===== src/rtl/uart_stream_xcvr_if.sv =====
// Valid/ready stream bundle for the UART transceiver.
// Master is the byte producer/consumer; slave is the transceiver.
interface uart_stream_xcvr_if #(
    parameter int DATA_BITS = 8
);
    logic [DATA_BITS-1:0] tx_data;
    logic                 tx_valid;
    logic                 tx_ready;
    logic [DATA_BITS-1:0] rx_data;
    logic                 rx_perr;
    logic                 rx_ferr;
    logic                 rx_valid;
    logic                 rx_ready;
    logic                 rx_overrun;

    modport master (
        output tx_data, tx_valid, rx_ready,
        input  tx_ready, rx_data, rx_perr, rx_ferr,
        input  rx_valid, rx_overrun
    );

    modport slave (
        input  tx_data, tx_valid, rx_ready,
        output tx_ready, rx_data, rx_perr, rx_ferr,
        output rx_valid, rx_overrun
    );
endinterface


===== src/rtl/uart_stream_xcvr.sv =====
// Full-duplex UART: TX serialiser, RX deserialiser, RX FIFO.
// Streams on both sides; txout may be looped back to rxin.
module uart_stream_xcvr #(
    parameter int PERIOD    = 8'h1A,
    parameter int DATA_BITS = 8,
    parameter int PARITY    = 0,
    parameter int STOP_BITS = 1,
    parameter int FIFO_AW   = 2
) (
    input  logic                clk,
    input  logic                reset,
    uart_stream_xcvr_if.slave   s,
    output logic                txout,
    input  logic                rxin
);
    localparam int CW    = $clog2(STOP_BITS * PERIOD + 1);
    localparam int IW    = $clog2(DATA_BITS);
    localparam int PW    = FIFO_AW + 1;
    localparam int DEPTH = 1 << FIFO_AW;
    localparam int FW    = DATA_BITS + 2;

    localparam logic [CW-1:0] BIT_END  = CW'(PERIOD - 1);
    localparam logic [CW-1:0] HALF_END = CW'(PERIOD / 2 - 1);
    localparam logic [CW-1:0] STOP_END = CW'(STOP_BITS * PERIOD - 1);
    localparam logic [IW-1:0] IDX_END  = IW'(DATA_BITS - 1);

    typedef enum logic [2:0] {
        S_IDLE, S_START, S_DATA, S_PAR, S_STOP
    } state_e;

    // ---------------- TX ----------------
    state_e               tx_state_q;
    logic [CW-1:0]        tx_cnt_q;
    logic [IW-1:0]        tx_idx_q;
    logic [DATA_BITS-1:0] tx_sh_q;
    logic                 tx_par_q;
    logic                 txout_q;
    logic                 tx_ready_q;

    // TX frame sequencer; each state holds its bit for PERIOD clocks
    always_ff @(posedge clk or negedge reset) begin
        if (!reset) begin
            tx_state_q <= S_IDLE;
            tx_cnt_q   <= '0;
            tx_idx_q   <= '0;
            tx_sh_q    <= '0;
            tx_par_q   <= 1'b0;
            txout_q    <= 1'b1;
            tx_ready_q <= 1'b1;
        end else begin
            unique case (tx_state_q)
                S_IDLE: begin
                    if (s.tx_valid) begin
                        tx_sh_q    <= s.tx_data;
                        tx_par_q   <= (PARITY == 2) ? ~^s.tx_data
                                                    : ^s.tx_data;
                        txout_q    <= 1'b0;
                        tx_ready_q <= 1'b0;
                        tx_cnt_q   <= '0;
                        tx_state_q <= S_START;
                    end
                end
                S_START: begin
                    if (tx_cnt_q == BIT_END) begin
                        tx_cnt_q   <= '0;
                        tx_idx_q   <= '0;
                        txout_q    <= tx_sh_q[0];
                        tx_state_q <= S_DATA;
                    end else begin
                        tx_cnt_q <= tx_cnt_q + CW'(1);
                    end
                end
                S_DATA: begin
                    if (tx_cnt_q == BIT_END) begin
                        tx_cnt_q <= '0;
                        if (tx_idx_q == IDX_END) begin
                            if (PARITY != 0) begin
                                txout_q    <= tx_par_q;
                                tx_state_q <= S_PAR;
                            end else begin
                                txout_q    <= 1'b1;
                                tx_state_q <= S_STOP;
                            end
                        end else begin
                            tx_idx_q <= tx_idx_q + IW'(1);
                            tx_sh_q  <= tx_sh_q >> 1;
                            txout_q  <= tx_sh_q[1];
                        end
                    end else begin
                        tx_cnt_q <= tx_cnt_q + CW'(1);
                    end
                end
                S_PAR: begin
                    if (tx_cnt_q == BIT_END) begin
                        tx_cnt_q   <= '0;
                        txout_q    <= 1'b1;
                        tx_state_q <= S_STOP;
                    end else begin
                        tx_cnt_q <= tx_cnt_q + CW'(1);
                    end
                end
                S_STOP: begin
                    if (tx_cnt_q == STOP_END) begin
                        tx_cnt_q   <= '0;
                        tx_ready_q <= 1'b1;
                        tx_state_q <= S_IDLE;
                    end else begin
                        tx_cnt_q <= tx_cnt_q + CW'(1);
                    end
                end
                default: tx_state_q <= S_IDLE;
            endcase
        end
    end

    assign txout      = txout_q;
    assign s.tx_ready = tx_ready_q;

    // ---------------- RX ----------------
    logic rs1_q, rs1_d;
    logic rs_q, rs_d;

    // two-flop synchroniser for the asynchronous serial input
    always_comb begin
        rs1_d = rxin;
        rs_d  = rs1_q;
    end

    // synchroniser flops idle high
    always_ff @(posedge clk or negedge reset) begin
        if (!reset) begin
            rs1_q <= 1'b1;
            rs_q  <= 1'b1;
        end else begin
            rs1_q <= rs1_d;
            rs_q  <= rs_d;
        end
    end

    state_e               rx_state_q;
    logic [CW-1:0]        rx_cnt_q;
    logic [IW-1:0]        rx_idx_q;
    logic [DATA_BITS-1:0] rx_sh_q;
    logic                 rx_par_q;

    // RX frame sequencer; samples mid-bit after validating the start
    always_ff @(posedge clk or negedge reset) begin
        if (!reset) begin
            rx_state_q <= S_IDLE;
            rx_cnt_q   <= '0;
            rx_idx_q   <= '0;
            rx_sh_q    <= '0;
            rx_par_q   <= 1'b0;
        end else begin
            unique case (rx_state_q)
                S_IDLE: begin
                    if (!rs_q) begin
                        rx_cnt_q   <= '0;
                        rx_state_q <= S_START;
                    end
                end
                S_START: begin
                    if (rx_cnt_q == HALF_END) begin
                        rx_cnt_q   <= '0;
                        rx_idx_q   <= '0;
                        rx_state_q <= rs_q ? S_IDLE : S_DATA;
                    end else begin
                        rx_cnt_q <= rx_cnt_q + CW'(1);
                    end
                end
                S_DATA: begin
                    if (rx_cnt_q == BIT_END) begin
                        rx_cnt_q <= '0;
                        rx_sh_q  <= {rs_q, rx_sh_q[DATA_BITS-1:1]};
                        if (rx_idx_q == IDX_END) begin
                            rx_state_q <= (PARITY != 0) ? S_PAR : S_STOP;
                        end else begin
                            rx_idx_q <= rx_idx_q + IW'(1);
                        end
                    end else begin
                        rx_cnt_q <= rx_cnt_q + CW'(1);
                    end
                end
                S_PAR: begin
                    if (rx_cnt_q == BIT_END) begin
                        rx_cnt_q   <= '0;
                        rx_par_q   <= rs_q;
                        rx_state_q <= S_STOP;
                    end else begin
                        rx_cnt_q <= rx_cnt_q + CW'(1);
                    end
                end
                S_STOP: begin
                    if (rx_cnt_q == BIT_END) begin
                        rx_cnt_q   <= '0;
                        rx_state_q <= S_IDLE;
                    end else begin
                        rx_cnt_q <= rx_cnt_q + CW'(1);
                    end
                end
                default: rx_state_q <= S_IDLE;
            endcase
        end
    end

    // ---------------- RX FIFO ----------------
    logic          push;
    logic          perr;
    logic [FW-1:0] wdata;
    logic          empty, full, pop, wr_en;
    logic [PW-1:0] wr_q, wr_d, rd_q, rd_d;
    logic          ovr_q, ovr_d;
    logic [FW-1:0] mem_q [DEPTH];
    logic [FW-1:0] mem_d [DEPTH];
    logic [FW-1:0] head;

    // push at the stop sample so the entry is visible the next cycle
    always_comb begin
        push = (rx_state_q == S_STOP) && (rx_cnt_q == BIT_END);
        perr = 1'b0;
        if (PARITY == 1) perr = ^rx_sh_q ^ rx_par_q;
        if (PARITY == 2) perr = ~(^rx_sh_q ^ rx_par_q);
        wdata = {~rs_q, perr, rx_sh_q};
    end

    // pointer/storage next state; a full FIFO only accepts with a pop
    always_comb begin
        empty = (wr_q == rd_q);
        full  = (wr_q[FIFO_AW-1:0] == rd_q[FIFO_AW-1:0])
             && (wr_q[FIFO_AW] != rd_q[FIFO_AW]);
        pop   = !empty && s.rx_ready;
        wr_en = push && (!full || pop);
        mem_d = mem_q;
        if (wr_en) mem_d[wr_q[FIFO_AW-1:0]] = wdata;
        wr_d  = wr_q + PW'(wr_en);
        rd_d  = rd_q + PW'(pop);
        ovr_d = push && full && !pop;
    end

    // FIFO pointers and overrun pulse
    always_ff @(posedge clk or negedge reset) begin
        if (!reset) begin
            wr_q  <= '0;
            rd_q  <= '0;
            ovr_q <= 1'b0;
        end else begin
            wr_q  <= wr_d;
            rd_q  <= rd_d;
            ovr_q <= ovr_d;
        end
    end

    // storage needs no reset: the head is masked while empty
    always_ff @(posedge clk) begin
        mem_q <= mem_d;
    end

    assign head         = mem_q[rd_q[FIFO_AW-1:0]];
    assign s.rx_valid   = !empty;
    assign s.rx_data    = empty ? '0 : head[DATA_BITS-1:0];
    assign s.rx_perr    = !empty && head[DATA_BITS];
    assign s.rx_ferr    = !empty && head[DATA_BITS+1];
    assign s.rx_overrun = ovr_q;
endmodule


===== src/flat_wrapper.sv =====
// flat-port wrapper written by rule: the top's interface ports become plain ports
module uart_stream_xcvr_flat 
#(
    parameter int PERIOD    = 8'h1A,
    parameter int DATA_BITS = 8,
    parameter int PARITY    = 0,
    parameter int STOP_BITS = 1,
    parameter int FIFO_AW   = 2
)
  (clk, reset, txout, rxin, s_tx_data, s_tx_valid, s_rx_ready, s_tx_ready, s_rx_data, s_rx_perr, s_rx_ferr, s_rx_valid, s_rx_overrun);
  uart_stream_xcvr_if #(.DATA_BITS(DATA_BITS)) s_i ();
  input  logic clk;
  input  logic reset;
  output logic txout;
  input  logic rxin;
  input wire logic [$bits(s_i.tx_data)-1:0] s_tx_data;
  input wire logic [$bits(s_i.tx_valid)-1:0] s_tx_valid;
  input wire logic [$bits(s_i.rx_ready)-1:0] s_rx_ready;
  output wire logic [$bits(s_i.tx_ready)-1:0] s_tx_ready;
  output wire logic [$bits(s_i.rx_data)-1:0] s_rx_data;
  output wire logic [$bits(s_i.rx_perr)-1:0] s_rx_perr;
  output wire logic [$bits(s_i.rx_ferr)-1:0] s_rx_ferr;
  output wire logic [$bits(s_i.rx_valid)-1:0] s_rx_valid;
  output wire logic [$bits(s_i.rx_overrun)-1:0] s_rx_overrun;
  assign s_i.tx_data = s_tx_data;
  assign s_i.tx_valid = s_tx_valid;
  assign s_i.rx_ready = s_rx_ready;
  assign s_tx_ready = s_i.tx_ready;
  assign s_rx_data = s_i.rx_data;
  assign s_rx_perr = s_i.rx_perr;
  assign s_rx_ferr = s_i.rx_ferr;
  assign s_rx_valid = s_i.rx_valid;
  assign s_rx_overrun = s_i.rx_overrun;
  uart_stream_xcvr #(.PERIOD(PERIOD), .DATA_BITS(DATA_BITS), .PARITY(PARITY), .STOP_BITS(STOP_BITS), .FIFO_AW(FIFO_AW)) u_core (.clk(clk), .reset(reset), .s(s_i), .txout(txout), .rxin(rxin));
endmodule

===== config.mk =====
export PLATFORM = asap7
export DESIGN_NAME = uart_stream_xcvr_flat
export DESIGN_NICKNAME = d
export VERILOG_FILES = /design/src/rtl/uart_stream_xcvr_if.sv /design/src/rtl/uart_stream_xcvr.sv /design/src/flat_wrapper.sv
export SDC_FILE = /design/constraint.sdc
export NUM_CORES = 1
export LEC_CHECK = 0
export ABC_AREA = 1
export BUFFER_PORTS_ARGS = -buffer_cell BUFx2_ASAP7_75t_R
export CAP_MARGIN = 20
export CORE_MARGIN = 0.75
export CORE_UTILIZATION = 43
export CORNER = TC
export DETAILED_ROUTE_END_ITERATION = 8
export GPL_ROUTABILITY_DRIVEN = 0
export GPL_TIMING_DRIVEN = 0
export HOLD_SLACK_MARGIN = 6.0
export PLACE_DENSITY = 0.71
export SETUP_SLACK_MARGIN = 30.0
export SLEW_MARGIN = 5
export SYNTH_ARGS = -nofsm -noshare
export SYNTH_HDL_FRONTEND = slang
export SYNTH_SLANG_ARGS = --single-unit

===== constraint.sdc =====
# times in ps, capacitances in fF
create_clock -name clk -period 880 [get_ports clk]
set_input_delay 88 -clock clk [delete_from_list [all_inputs] [get_ports clk]]
set_output_delay 88 -clock clk [all_outputs]
set_load 2 [all_outputs]

# Yosys cells after proc, flatten, opt, wreduce, memory -nomap -nowiden
# Index checks and enable logic that the tools add are counted.
[totals]
regBits = 89
elab_cells = 142
[classes]
add_sub_neg = 6
magnitude_cmp = 3
n_eq_ne = 30
n_mux = 47
bitwise_logic = 3
reduce_logical = 34
[ops]
columns = ["op", "count"]
rows = [
  ["2-to-1 mux 3 bit", 17],
  ["bitwise mux 40 bit", 1],
  ["2-to-1 mux 8 bit", 4],
  ["2-to-1 mux 10 bit", 3],
  ["one-hot mux 3 bit (5 select lines)", 2],
  ["2-to-1 mux 5 bit", 5],
  ["binary-select mux 10 bit (select 2 bit)", 1],
  ["demux 10 bit (select 2 bit)", 1],
  ["inequality test 2 x 1 -> 1 bit, second input constant", 10],
  ["one-hot mux 8 bit (2 select lines)", 1],
  ["one-hot mux 5 bit (3 select lines)", 1],
  ["== test 3 x 2 -> 1 bit, second input constant", 4],
  ["== test 3 bit, second input constant", 4],
  ["one-hot mux 3 bit (2 select lines)", 2],
  ["AND reduction 4 bit", 3],
  ["AND reduction 6 bit", 2],
  ["adder 5 x 1 -> 5 bit, second input constant", 2],
  ["== test 5 bit, second input constant", 2],
  ["one-hot mux 5 bit (2 select lines)", 1],
  ["nonzero test 2 bit", 5],
  ["logical AND 1 bit", 9],
  ["inequality test 2 bit, second input constant", 4],
  ["adder 3 x 1 -> 3 bit", 2],
  ["adder 3 x 1 -> 3 bit, second input constant", 2],
  ["23 further kinds", 35],
]

# Logic depth before layout (Yosys ltp)
[logic_depth]
depth_word = 6
ltp_mapped = 9
ltp_nobuf = 9

# Worst setup path before layout
# OpenSTA, ideal clock, no wires.
[synth_timing]
path_kind = "reg-to-output"
start = "reg u_core.rd_q[0]"
end = "out s_rx_data[3]"
t_arrival_ps = 220.8
slack_ps = 571.2
stages_incl_launch_ff = 7
path_buffers = 2
cell_sequence = "DFFASRHQNx1 > BUFx2 > INVx1 > BUFx2 > OA21x2 > OA21x2 > OA21x2"
[synth_via]
elab_chain_len = 5
word_cells_on_any_way = 6
classes_between = "1 x eq/ne; 4 x mux; 1 x bitwise"
[synth_rtl]
columns = ["element", "line_no", "rtl"]
rows = [
  ["from (decl)", "uart_stream_xcvr.sv:211", "logic [PW-1:0] wr_q, wr_d, rd_q, rd_d;"],
  ["from (signal assigned)", "uart_stream_xcvr.sv:248", "rd_q <= rd_d;"],
  ["inverter 2 -> 3 bit (not written as such)", "uart_stream_xcvr.sv:258", "assign head = mem_q[rd_q[FIFO_AW-1:0]];"],
  ["binary-select mux 10 bit (select 2 bit)", "uart_stream_xcvr.sv:258", ""],
  ["2-to-1 mux 10 bit (not written as such) (2 in a row)", "uart_stream_xcvr.sv:258", ""],
  ["2-to-1 mux 8 bit (*)", "uart_stream_xcvr.sv:260", "assign s.rx_data = empty ? '0 : head[DATA_BITS-1:0];"],
  ["to (decl)", "flat_wrapper.sv:20", "output wire logic [$bits(s_i.rx_data)-1:0] s_rx_data;"],
]
# Every way passes the cells marked *; elsewhere a longest branch is shown, timed or not. The select of a mux whose other input is x is not followed.

# Final worst setup path
[layout_timing]
start = "reg u_core.rd_q[0]"
end = "out s_rx_data[2]"
# The elaborated chain is that of the path after synthesis.

==> flow_metrics.tcl <==
set metrics [dict create \
    outcome "finished, final reports clean" \
    worstSetupStartpointType "flop" \
    globalRoute.totalOverflow 0 \
    cpPeakStageDelay_ps 76 \
    totalNegativeSetupSlack_ps 0 \
    synth.distinct_cells 32 \
    routed_wire_length_per_instance_um 1.62 \
    synth.yosys.warnings 1 \
    rr_worst_depth 8 \
    post-route-min-period_ps 420 \
    viasPerCell 6.29 \
    syn_to_final_growth_pct 11.0 \
    setup_slack_ps 460 \
    crit_fanout 10 \
    route.detailed.drc 0 \
    layout.cell_area.non_filler_sq_um 85.3 \
    insertion_delay_of_the_later_clocked_pin_in_the_worst_skew_pair_ps 66 \
    layout_filler_cell_count 889 \
    required_ps 792 \
    grt_setup_unrepaired "false" \
    placed_cells 730 \
    track_usage_pct 7.00 \
    first_global_vias 4491 \
    floorplan.core_area_sq_um 176 \
    min-delay-path-class "in2reg" \
    start_util_pct 43.5 \
    route.vias.total 4692 \
    synth.cell_area_sq_um 76.8 \
    hold_buffers 0 \
    place.detailed.hpwl_um 929 \
    cts_max_path_buffers 2 \
    postSynthCellCount 559 \
    report.power.total_mw 0.418 \
    synth_ff_type "DFFASRHQNx1_ASAP7_75t_R" \
    rows 49 \
    critical_path.slowest_cell "DFFASRHQNx1_ASAP7_75t_R" \
    clock-root-buffer "BUFx4_ASAP7_75t_R" \
    detail_route.iter0.violations 67 \
    hold_violations_final 0 \
    cp.depth 7 \
    synthDominantAreaCellType "DFFASRHQNx1_ASAP7_75t_R" \
    maxSlewHeadroom_pct 22.6 \
    final.period_utilization_pct 47.7 \
    top_level_ports 27 \
    die_height_um 14.9 \
    n_antenna_cell 0 \
    synth-seq-area-share_pct 37.8 \
    final-seq-area_sq_um 29.1 \
    grt_pass1_wl_mm 2.06 \
    route.antenna.remaining_nets 0 \
    clock_skew_ps 5.53 \
    path_cells "BUFx2 -> INVx1 -> BUFx2 -> OA21x2 -> OA21x2 -> OA21x2 -> BUFx2" \
    tritoncts_clock_tree "done" \
    post-cts-setup-buffers 0 \
    net_count_reported_at_finish 656 \
    setup_viol 0 \
    floorplan.die.width_um 14.9 \
    tightest_slew_ps 248 \
    maxCapViolations 0 \
    port_buffers 25 \
    final_layout_size_suffix_gt1_share_pct 29.0 \
    cts_resized 0 \
    ir_worst_vdd_uv 1240 \
    synth.avg_cell_area_sq_um 0.137 \
    drt-total-wl_mm 1.21 \
    synth_area_leaders "DFFASRHQNx1_ASAP7_75t_R, DFFHQNx1_ASAP7_75t_R, OAI21x1_ASAP7_75t_R, NAND3x1_ASAP7_75t_R, OA21x2_ASAP7_75t_R" \
    setup.worst_path.end_class "output port" \
    drtPass1Iterations 3 \
    fin_cells 746 \
    die-area_sq_um 221 \
    critPathBufInv 4 \
    critPathTopFamily "buffers and inverters" \
    power_density_nw_per_um2 4900 \
    fmax_mhz 2380 \
    clkSlewWorstSetupHoldPaths_ps 26 \
    clock_tree.htree_level_count 3 \
    whs_path_depth 1 \
    worstPathArrival_ps 332 \
    cts.sinks 85 \
    yosys.area.top_type_share_pct 24.2 \
    cts_made_buffers 9 \
    final_max_slew_viols 0 \
    ys_seq_elements 85 \
    place_worst_setup_slack_ps 533 \
    path_class "reg2out" \
    synth.most_common_cell "INVx1_ASAP7_75t_R" \
    post_synth_most_frequent_cells "INVx1_ASAP7_75t_R, OAI21x1_ASAP7_75t_R, OA21x2_ASAP7_75t_R" \
    leakage_dissipation_nw 66.4 \
    multi_input_comb_area_sq_um 41.3 \
    async_flop_share_pct 57.6 \
    grt_max_degree 50 \
    placement.cell_area_sq_um 83.6 \
]
-- flip-flops by register name, indices dropped and copies added (netlist names), 3 cells and up --
signal and count:
u_core.tx_idx_q 3, u_core.rx_state_q 3, u_core.tx_cnt_q 5, u_core.rx_sh_q 8, u_core.tx_sh_q 8, u_core.tx_state_q 3
u_core.rx_cnt_q 5, u_core.wr_q 3, u_core.mem_q 36, u_core.rx_idx_q 3, u_core.rd_q 3
-- placed cells by master (no fill, tap or decap), drive strengths merged, types with 10 or more instances in the layout --
cell	netlist	layout
INV	83	86
NAND2	77	77
BUF	27	65
OAI21	60	60
OA21	58	58
DFFASRHQN	49	49
TIEHI	1	49
NAND3	42	42
NOR2	40	40
DFFHQN	36	36
AO21	19	19
AOI21	17	17
XOR2	10	10
-- routing by layer --
layer  wire, um  track usage, %  vias up
M5           14            1.35        0
M7            0               0        -
M3          641            15.1      118
M1            -               -     1897
M6            0               0        0
M2          488            14.9     2655
M4           65            2.39       22
-- stage by stage --
step,hold WS (ps),util [%]
detailed placement,47.6,47.4
global placement,47.3,47.4
finish,21.1,48.3
floorplan,46.6,-
CTS,19.0,48.3
global route,14.7,48.3
-- final timing paths --
path	slack [ps]	to	startpoint
max	460	s_rx_data[2]	u_core.rd_q[0]
min	21	u_core.rs1_q	rxin
max reg2reg	559	u_core.wr_q[2]	u_core.rx_cnt_q[1]
min reg2reg	46	u_core.rs_q	u_core.rs1_q
max in group asynchronous	711	u_core.s.tx_ready	reset
min in group asynchronous	53	u_core.rx_idx_q[2]	reset
-- where the power goes --
group          switching [mW]  internal, mW
logic                   0.114        0.0939
registers              0.0177         0.122
clock network          0.0395        0.0307
-- kinds of logic (layout without fill, tap and decap cells) --
group / count (synthesis) / count (layout) / share of synthesized area (%)
AOI/OAI and AO/OA: 155 / 155 / 21.7
other: 2 / 50 / 0.114
xor gates and xnor gates: 15 / 15 / 3.17
DFF: 85 / 85 / 37.8
buffers and inverters: 110 / 151 / 8.24
and+or+nand+nor: 192 / 192 / 28.9
-- final cells by class --
cell class              count  area share [%]
plain buffers              27            3.11
clock buffers              13            1.73
multi-input cells         362            48.5
well taps                  98            3.35
flip-flops and latches     85            34.1
repair buffers             25            2.14
tie cells                  50            2.56
inverters                  83            4.31
clock inverters             3           0.256
Note: power is estimated with default switching activity, not from simulation.
